==> src/rtl/softplus_bwd.sv <==
// Backward pass of SoftPlus: dL/dx = dL/dy * sigmoid(x) in Q8.8, with a piecewise-linear
// sigmoid and one 16x16 multiplier shared between the sigmoid and gradient passes.
module softplus_bwd (
  input  logic        clk,
  input  logic        rst,
  input  logic        in_valid,
  output logic        in_ready,
  input  logic [15:0] in_x,
  input  logic [15:0] in_grad,
  output logic        out_valid,
  input  logic        out_ready,
  output logic [15:0] out_data,
  output logic [15:0] out_sig
);

  localparam logic [1:0] ST_IDLE = 2'd0;
  localparam logic [1:0] ST_SIG  = 2'd1;
  localparam logic [1:0] ST_MUL  = 2'd2;
  localparam logic [1:0] ST_DONE = 2'd3;

  logic [1:0]         state_q, state_d;
  logic signed [15:0] x_q, x_d;
  logic signed [15:0] grad_q, grad_d;
  logic signed [15:0] sig_q, sig_d;
  logic signed [15:0] data_q, data_d;

  logic signed [15:0] abs_x;
  logic signed [15:0] seg_s, seg_c;
  logic               seg_sat;
  logic signed [15:0] mul_a, mul_b;
  logic signed [31:0] prod;
  logic signed [15:0] y_abs;

  // |x| with the single unrepresentable magnitude clamped to the largest positive value.
  function automatic logic signed [15:0] abs_sat(input logic signed [15:0] v);
    if (v == 16'sh8000)
      return 16'sh7FFF;
    else if (v[15])
      return -v;
    else
      return v;
  endfunction

  // Q16.16 product back to Q8.8, rounding half toward +inf; the range of sig keeps it in 16 bits.
  function automatic logic signed [15:0] round_q88(input logic signed [31:0] p);
    logic signed [31:0] r;
    r = (p + 32'sd128) >>> 8;
    return r[15:0];
  endfunction

  assign abs_x = abs_sat(x_q);

  always_comb begin
    seg_s   = 16'sd64;
    seg_c   = 16'sd128;
    seg_sat = 1'b0;
    if (abs_x >= 16'sd1280) begin
      seg_sat = 1'b1;
    end else if (abs_x >= 16'sd608) begin
      seg_s = 16'sd8;
      seg_c = 16'sd216;
    end else if (abs_x >= 16'sd256) begin
      seg_s = 16'sd32;
      seg_c = 16'sd160;
    end
  end

  // Shared multiplier: slope*|x| while in SIG, sig*grad otherwise.
  always_comb begin
    if (state_q == ST_SIG) begin
      mul_a = seg_s;
      mul_b = abs_x;
    end else begin
      mul_a = sig_q;
      mul_b = grad_q;
    end
  end

  assign prod  = mul_a * mul_b;
  assign y_abs = seg_sat ? 16'sd256 : ($signed(prod[23:8]) + seg_c);

  always_comb begin
    state_d = state_q;
    x_d     = x_q;
    grad_d  = grad_q;
    sig_d   = sig_q;
    data_d  = data_q;
    case (state_q)
      ST_IDLE: begin
        if (in_valid) begin
          x_d     = in_x;
          grad_d  = in_grad;
          state_d = ST_SIG;
        end
      end
      ST_SIG: begin
        sig_d   = x_q[15] ? (16'sd256 - y_abs) : y_abs;
        state_d = ST_MUL;
      end
      ST_MUL: begin
        data_d  = round_q88(prod);
        state_d = ST_DONE;
      end
      default: begin
        if (out_ready)
          state_d = ST_IDLE;
      end
    endcase
  end

  always_ff @(posedge clk) begin
    if (rst) begin
      state_q <= ST_IDLE;
      sig_q   <= '0;
      data_q  <= '0;
    end else begin
      state_q <= state_d;
      sig_q   <= sig_d;
      data_q  <= data_d;
    end
  end

  // Operand latches need no reset: they are always written before being read.
  always_ff @(posedge clk) begin
    x_q    <= x_d;
    grad_q <= grad_d;
  end

  assign in_ready  = (state_q == ST_IDLE);
  assign out_valid = (state_q == ST_DONE);
  assign out_data  = data_q;
  assign out_sig   = sig_q;

endmodule

==> config.mk <==
export PLATFORM = asap7
export DESIGN_NAME = softplus_bwd
export DESIGN_NICKNAME = d
export VERILOG_FILES = /design/src/rtl/softplus_bwd.sv
export SDC_FILE = /design/constraint.sdc
export NUM_CORES = 1
export LEC_CHECK = 0
export BUFFER_PORTS_ARGS = -buffer_cell BUFx2_ASAP7_75t_R
export CAP_MARGIN = 0
export CELL_PAD_IN_SITES_DETAIL_PLACEMENT = 0
export CELL_PAD_IN_SITES_GLOBAL_PLACEMENT = 1
export CORE_UTILIZATION = 40
export CORNER = WC
export DETAILED_ROUTE_END_ITERATION = 8
export MAX_ROUTING_LAYER = M5
export PLACE_DENSITY_LB_ADDON = 0.1
export SETUP_SLACK_MARGIN = 50.0
export SLEW_MARGIN = 10
export SYNTH_ARGS = -nofsm -noshare
export SYNTH_HDL_FRONTEND = slang
export SYNTH_SLANG_ARGS = --single-unit
==> constraint.sdc <==
# times in ps, capacitances in fF
create_clock -name clk -period 2600 [get_ports clk]
set_clock_uncertainty 20 [all_clocks]
set_input_delay 390 -clock clk [delete_from_list [all_inputs] [get_ports clk]]
set_output_delay 390 -clock clk [all_outputs]
set_load 0.5 [all_outputs]
==> flow_summary.toml, run 1 <==
[outcome]
status = "completed"

[global_route]
grtUsageTotal_pct = 13.65
overflow = 0
grt_pass1_vias = 11500
grt_pass1_wl_mm = 6.830
grt_max_degree = 52

[worst_setup_path]
cp.arrival_ps = 2337
worstRegToRegCells = 38
crit_end = "out_sig[15]"
worst_path_max_delay_cell = "FAx1"
worstSetupPathType = "reg2reg"
cpPeakStageDelay_ps = 172
worst-endpoint-required_ps = 2662
worstSetupEndpointType = "register"
rr_endpoint = "out_sig[15]"
critPathMaxFanout = 21
rr_startpoint = "x_q[15]"
cpMostUsedCell = "MAJx2"
crit_start = "x_q[15]"
start_kind = "register"
reg2reg_slack_ps = 326

[synthesis]
synth_nets = 1787
yosys.area_share.simple_pct = 25.67
yosys_warnings = 1
synth-compound-area-share_pct = 14.31
syn_area_sq_um = 177.6
syn_avg_cell_area_sq_um = 0.1120
synthArstFlopShare_pct = 0
yosysSeqAreaShare_pct = 10.84
synth_fa_ha_area_share_pct = 21.40
synthCells = 1586
synth_comb_area_leader = "simple AND/OR/NAND/NOR gates"
synth_ff_type = "DFFHQNx1"
ys_ff_latch = 66
synthDistinctLibCells = 46
synthXorXnorAreaFrac_pct = 15.65

[timing]
fin_tns_setup_ps = 0
rsz0062_at_grt = "false"
finalSetupViolCount = 0
max_freq_mhz = 439.7
fin_crit_ps = 2274
worstMarginPinSlew_ps = 254.2
worst_slack_ps = 325.8
slew_violations = 0
hold_violations = 0
relSlewSlack_pct = 20.57
finalCritPeriodShare_pct = 87.47

[clocking]
cts_buffers = 9
cts_resized = 0
cts-htree-levels = 3
cts_tree = "done"
root_buffer = "BUFx4"
clk_pin_slew_ps = 39
postCtsHoldBufs = 0
clk_latency_ps = 104
post-cts-setup-buffer-count = 0
cts_num_sinks = 66
cts_buffer_depth = 2

[placement]
gp_congestion = 0.6600
portBuffers = 69
place_hpwl_mm = 3.705
dp_slack_ps = 324.4

[min_path]
min_path_type = "reg2reg"

[die]
io_pins = 70
initial_core_util_pct = 40.67
die_area_sq_um = 532.3
fp.dieW_um = 23.07
core.rowCount = 77
core-area_sq_um = 436.7
die_h_um = 23.07

[power_and_ir_drop]
p_per_area_nw_per_um2 = 1857
intPower_mw = 0.1698
peakVddDrop_mv = 1.113
combPwrFrac_pct = 83.7
p_sw_mw = 0.1697
p_leak_nw = 2266
sw_frac_of_total_pct = 49.65
pwr-share-seq_pct = 10.8
pwr-share-clk_pct = 5.6

[finish]
areaGrowthSynthToFinish_pct = 3.612
nets = 1803
multi_input_area_sq_um = 136.8
n_antenna_cell = 0
seq_area_sq_um = 19.26
layout-drive-gt1-share_pct = 32.11
fill_cells = 2434

[routing]
routed_wl_mm = 4.482
vias = 12320
viasPerCell = 6.997
wl_per_cell_um = 2.545
drt_iter0_drc = 263
postRouteAntennaNets = 0
first_pass_iters = 6
drc = 0

[run]
cap_violations = 0
-- layout by cell type (no fill, tap or decap), types with 4 or more instances in the layout --
master and n:
OR4x1 7, MAJx2 33, BUFx4 9, AND3x1 32
FAx1 165, NAND3x1 4, BUFx2 94, OA211x2 23
AOI22x1 9, AND2x2 81, NAND2x1 35, XOR2x2 54
AND4x1 13, AO22x1 6, NOR2x1 213, AOI211x1 8
NOR3x1 5, INVx1 333, AO31x2 5, OR2x2 48
AOI21x1 29, AO221x1 4, AO211x2 4, AND3x2 4
OA21x2 21, OAI21x1 14, XNOR2x2 115, DFFHQNx1 65
AO21x1 97, OR3x1 44
-- metrics by stage --
step	util, %	total power [mW]	std cells	area, sq um	hold slack [ps]
2_1_floorplan	-	0.2910	1586	177.6	75.12
3_3_place_gp	41.72	0.3247	1745	182.2	80.65
3_5_place_dp	41.72	0.3245	1745	182.2	80.46
4_1_cts	42.14	0.3438	1761	184.0	80.81
5_1_grt	42.14	0.3584	1761	184.0	82.93
6_report	42.14	0.3417	1761	184.0	80.31
-- final cells by class --
| class | instances | area share, % |
|---|---|---|
| clock buffer | 11 | 0.7764 |
| clock inverter | 5 | 0.2298 |
| inverter | 333 | 7.915 |
| multi-input combinational | 1097 | 74.35 |
| sequential | 66 | 10.47 |
| tap | 154 | 2.440 |
| timing repair buffer | 95 | 3.827 |
-- synthesized netlist by cell type, types with 5 or more instances --
cell	count	area [sq um]
AND2x2	81	7.086
AND3x1	32	2.799
AND4x1	13	1.327
AO21x1	97	8.486
AO22x1	6	0.7873
AO31x2	5	1.166
AOI211x1	8	1.400
AOI21x1	29	3.383
AOI22x1	9	1.312
BUFx2	81	5.905
DFFHQNx1	66	19.25
FAx1	165	33.68
INVx1	333	14.57
MAJx2	33	4.330
NAND2x1	35	3.062
NOR2x1	213	18.63
NOR3x1	5	0.8019
OA211x2	23	2.683
OA21x2	21	2.143
OAI21x1	14	1.633
OR2x2	48	4.199
OR3x1	44	3.849
OR4x1	7	0.7144
XNOR2x2	115	18.44
XOR2x2	54	8.661
-- how the worst min path moves through the flow --
stage | from | to | slack, ps | depth (start not counted)
after global placement | out_data[14] | out_data[14] | 81 | 2
after floorplan | out_data[2] | out_data[2] | 75 | 2
final | out_data[2] | out_data[2] | 80 | 2
after CTS | out_data[2] | out_data[2] | 81 | 2
after detailed placement | out_data[2] | out_data[2] | 80 | 2
after global routing | out_data[2] | out_data[2] | 83 | 2
-- flip-flops by register name, summed over array words and instances, names as in the netlist --
signal and cells:
out_data 16, state_q 2, out_sig 16, x_q 16
grad_q 16
-- power by group through the flow --
| stage | clock [mW] | sequential, mW | combinational, mW |
|---|---|---|---|
| 2_1_floorplan | 0 | 0.0347 | 0.256 |
| 3_3_place_gp | 0 | 0.0379 | 0.287 |
| 3_5_place_dp | 0 | 0.0378 | 0.287 |
| 4_1_cts | 0.0196 | 0.0368 | 0.287 |
| 5_1_grt | 0.0205 | 0.0372 | 0.301 |
| 6_report | 0.0191 | 0.0368 | 0.286 |
-- logic make-up (layout without fill, tap and decap cells) --
kind of cell	after synthesis	count (layout)
flops	66	66
xor+xnor	173	173
fa+ha+maj	198	198
simple gates	500	500
compound gates	226	226
buf+inv	423	444
-- per-layer routing --
metal  GRT usage [%]  wire length [um]  vias up
M4             2.211               269       53
M3             21.60              2259      486
M2             25.68              1903     7268
M7                 -                 0        -
M1                 -                 -     4514
M5             1.267                49        0
M6                 -                 0        0
-- critical path, delay by kind of cell, from the launching register on --
kind / cells / cell delay (ps)
and+or+nand+nor: 9 / 405
buffers and inverters: 4 / 177
AOI/OAI and AO/OA: 5 / 257
adders and majority gates: 17 / 1077
xor gates and xnor gates: 3 / 168
DFF: 1 / 141
(Power assumes the default switching activity.)
==> inputs of run 2 (changes only) <==
--- a/config.mk
+++ b/config.mk
@@ -14,6 +14,7 @@
 export DETAILED_ROUTE_END_ITERATION = 8
 export MAX_ROUTING_LAYER = M5
 export PLACE_DENSITY_LB_ADDON = 0.1
+export RECOVER_POWER = 50
 export SETUP_SLACK_MARGIN = 50.0
 export SLEW_MARGIN = 10
 export SYNTH_ARGS = -nofsm -noshare
==> run 2 against run 1 <==
Net effect:
- the flow now finishes with violations (slew limit)
- die area unchanged
- sequential power about the same
- first-iteration DRC count up 1.1%
- design area about the same
- core utilization about the same
==> flow_summary.toml, run 2 (synthesized netlist as in run 1, its figures left out) <==
[timing]
finalSetupViolCount = 0
fin_tns_setup_ps = 0
fin_hold_ws_ps = 80.31
max_freq_mhz = 439.4
hold_violations = 0
rsz0062_at_grt = "false"
worst_slack_ps = 324.4
slew_violations = 52
worstMarginPinSlew_ps = 349.0
fin_crit_ps = 2276
finalCritPeriodShare_pct = 87.52
relSlewSlack_pct = -9.047

[worst_setup_path]
worstSetupPathType = "reg2reg"
worst-endpoint-required_ps = 2662
worstSetupEndpointType = "register"
cpPeakStageDelay_ps = 172
worst_path_max_delay_cell = "FAx1"
cp.arrival_ps = 2338
cpMostUsedCell = "MAJx2"
reg2reg_slack_ps = 324
start_kind = "register"
critPathMaxFanout = 21

[die]
io_pins = 70
core.rowCount = 77
die_h_um = 23.07
fp.dieW_um = 23.07
initial_core_util_pct = 40.67
die_area_sq_um = 532.3
core-area_sq_um = 436.7

[global_route]
grt_pass1_wl_mm = 6.830
grtUsageTotal_pct = 13.65
grt_pass1_vias = 11500
grt_max_degree = 52
overflow = 0

[power_and_ir_drop]
intPower_mw = 0.1699
pwr-share-clk_pct = 5.6
pwr-share-seq_pct = 10.8
p_per_area_nw_per_um2 = 1857
p_sw_mw = 0.1696
p_leak_nw = 2264
combPwrFrac_pct = 83.6
peakVddDrop_mv = 1.111
power_mw = 0.3417
sw_frac_of_total_pct = 49.63

[placement]
gp_congestion = 0.6600
portBuffers = 69
place_hpwl_mm = 3.705
dpl_cell_area_sq_um = 182.2
placed_cells = 1745
dp_slack_ps = 324.4

[finish]
stdcell_area_sq_um = 184.0
final_util_pct = 42.13
areaGrowthSynthToFinish_pct = 3.587
final_cells = 1761
nets = 1803
mostFrequentLayoutCells = "INVx1 (333), NOR2x1 (213), FAx1 (165)"
final_common_cell = "INVx1"
layout-drive-gt1-share_pct = 32.11
n_antenna_cell = 0

[clocking]
post-cts-setup-buffer-count = 0
cts_tree = "done"
cts_num_sinks = 66
cts_resized = 0
root_buffer = "BUFx4"
cts_buffers = 9
clk_pin_slew_ps = 39
clk_latency_ps = 104
cts_buffer_depth = 2
postCtsHoldBufs = 0
cts-htree-levels = 3

[routing]
vias = 12340
postRouteAntennaNets = 0
drc = 0
viasPerCell = 7.008
routed_wl_mm = 4.481
drt_iter0_drc = 266
first_pass_iters = 6
wl_per_cell_um = 2.545

[outcome]
status = "finished, violations left"
violations = "slew limit"

[run]
cap_violations = 0

[min_path]
min_path_type = "reg2reg"
[run 2: cell types whose count changed in the layout (fill, tap and decap cells not counted)]
cell / previous run / this run
BUFx2: 94 / 95
BUFx5: 1 / 0
[run 2: cell type report]
type / count / area [sq um]
multi-input cells: 1097 / 136.8
inverters: 333 / 14.57
flip-flops and latches: 66 / 19.26
clock buffers: 11 / 1.429
clock inverters: 5 / 0.4228
fillers: 2434 / 252.7
repair buffers: 95 / 6.998
well taps: 154 / 4.491
[run 2: layer usage]
metal,vias up,GRT usage [%],wire (um)
M1,4513,-,-
M2,7294,25.68,1907
M3,477,21.60,2258
M4,57,2.211,265
M5,0,1.267,49
M6,0,-,0
M7,-,-,0
[run 2: worst paths after layout]
path                from           to  depth (start not counted)
max reg2reg      x_q[15]  out_sig[15]                         38
max              x_q[15]  out_sig[15]                         38
min          out_data[2]  out_data[2]                          2
min reg2reg  out_data[2]  out_data[2]                          2
[run 2: power by group through the flow]
stage / clock network [mW] / logic [mW] / registers [mW]
after floorplan: 0 / 0.256 / 0.0347
after global placement: 0 / 0.287 / 0.0379
after detailed placement: 0 / 0.287 / 0.0378
after CTS: 0.0196 / 0.287 / 0.0368
after global routing: 0.0205 / 0.301 / 0.0372
final: 0.0191 / 0.286 / 0.0368
[run 2: critical path, delay by kind of cell (launching register included)]
family / cells / cell delay [ps]
buffers and inverters: 4 / 178
AOI/OAI and AO/OA: 5 / 257
adders and majority gates: 17 / 1078
DFF: 1 / 141
xor gates and xnor gates: 3 / 168
and+or+nand+nor: 9 / 405
==> inputs of run 3 (changes only) <==
--- a/config.mk
+++ b/config.mk
@@ -9,11 +9,12 @@
 export CAP_MARGIN = 0
 export CELL_PAD_IN_SITES_DETAIL_PLACEMENT = 0
 export CELL_PAD_IN_SITES_GLOBAL_PLACEMENT = 1
-export CORE_UTILIZATION = 40
+export CORE_UTILIZATION = 50
 export CORNER = WC
+export CTS_CLUSTER_SIZE = 30
 export DETAILED_ROUTE_END_ITERATION = 8
 export MAX_ROUTING_LAYER = M5
-export PLACE_DENSITY_LB_ADDON = 0.1
+export PLACE_DENSITY = 0.92
 export RECOVER_POWER = 50
 export SETUP_SLACK_MARGIN = 50.0
 export SLEW_MARGIN = 10
==> run 3 against run 2 <==
Net effect:
- the flow still finishes with violations (slew limit)
- clock power up 19%
- combinational power hardly changed
- cell count fell by 1.1%
- power rose by 0.31%
- highest routed layer unchanged
- wire length is 14% lower
- die area shrank 18%
- largest power group unchanged
- setup slack lost 2.8 ps
- critical path depth shrank 3
- non-clock buffer count down 3
- flip-flop and latch count did not move
==> flow_summary.toml, run 3 (synthesized netlist as in run 1, its figures left out) <==
[die]
fp.dieW_um = 20.85
initial_core_util_pct = 50.73
core-area_sq_um = 350.1
die_h_um = 20.85
io_pins = 70
core.rowCount = 69
die_area_sq_um = 434.6

[power_and_ir_drop]
p_per_area_nw_per_um2 = 1866
p_leak_nw = 2271
power_mw = 0.3428
peakVddDrop_mv = 1.199

[timing]
fin_tns_setup_ps = 0
hold_violations = 0
worstMarginPinSlew_ps = 371.9
fin_crit_ps = 2278
rsz0062_at_grt = "false"
fin_hold_ws_ps = 79.86
slew_violations = 56
finalCritPeriodShare_pct = 87.63
relSlewSlack_pct = -16.21
worst_slack_ps = 321.6
max_freq_mhz = 438.9
finalSetupViolCount = 0

[placement]
dp_slack_ps = 332.6
gp_congestion = 0.6629
portBuffers = 69
place_hpwl_mm = 3.226

[worst_setup_path]
cpPeakStageDelay_ps = 204
worst_path_max_delay_cell = "FAx1"
cpMostUsedCell = "MAJx2"
worstSetupEndpointType = "register"
cp.arrival_ps = 2334
worst-path-buf-inv = 6
start_kind = "register"
worst-endpoint-required_ps = 2656
critPathMaxFanout = 23
worstSetupPathType = "reg2reg"
path_delay_family = "adder cells"

[finish]
final_common_cell = "INVx1"
nets = 1800
n_antenna_cell = 0
layout-drive-gt1-share_pct = 31.98
areaGrowthSynthToFinish_pct = 3.439
mostFrequentLayoutCells = "INVx1 (333), NOR2x1 (213), FAx1 (165)"

[min_path]
min_path_type = "reg2reg"

[clocking]
postCtsHoldBufs = 0
cts_buffers = 9
clk_latency_ps = 98
cts-htree-levels = 3
cts_resized = 0
cts_tree = "done"
post-cts-setup-buffer-count = 0
cts_buffer_depth = 2
root_buffer = "BUFx4"
cts_num_sinks = 66
clk_pin_slew_ps = 38

[routing]
postRouteAntennaNets = 0
wl_m4_um = 423
route.m3.wl_mm = 2.029
drt_iter0_drc = 281
first_pass_iters = 4
drt-m2-wl_mm = 1.321
routed_wl_mm = 3.843
wl_per_cell_um = 2.206
vias = 12470
viasPerCell = 7.156
drc = 0

[outcome]
violations = "slew limit"
status = "finished, violations left"

[global_route]
grtUsageTotal_pct = 14.54
grt_pass1_vias = 11880
grt_pass1_wl_mm = 6.177
grt_max_degree = 56
overflow = 0

[run]
cap_violations = 0
## run 3: per-layer routing
layer  share of wire (%)  track usage [%]  vias to the layer above
M7                     0                -                        -
M6                     0                -                        0
M5                   1.8            1.603                        0
M4                    11            2.725                       70
M3                    53            24.45                      826
M2                    34            25.02                     7061
M1                     -                -                     4508
## run 3: layout make-up
class	instances	area [sq um]
fill	1881	166.4
timing repair buffer	92	6.707
clock buffer	13	2.070
inverter	333	14.57
sequential	66	19.26
tap	138	4.024
clock inverter	3	0.2770
multi-input combinational	1097	136.8
## run 3: report_power, final
part / switching, mW / total (mW) / internal, mW
sequential: 0.00577 / 0.0365 / 0.0306
combinational: 0.152 / 0.284 / 0.130
clock: 0.00968 / 0.0227 / 0.0130
## run 3: worst min-delay path, cell delays in order (launching register included)
cell	delay, ps
DFFHQNx1	82
AO21x1	28
AOI21x1	14
## run 3: path summary, 6_finish.rpt
kind / from / endpoint / slack, ps / cells past startpoint
max: state_q[0] / out_sig[13] / 322 / 35
min: out_data[14] / out_data[14] / 80 / 2
max reg2reg: state_q[0] / out_sig[13] / 322 / 35
min reg2reg: out_data[14] / out_data[14] / 80 / 2
## run 3: stage by stage
step                util [%]  cells  cell area [sq um]
floorplan                  -   1586              177.6
global placement       51.82   1726              181.4
detailed placement     51.82   1726              181.4
CTS                    52.49   1742              183.8
global route           52.48   1742              183.7
finish                 52.48   1742              183.7
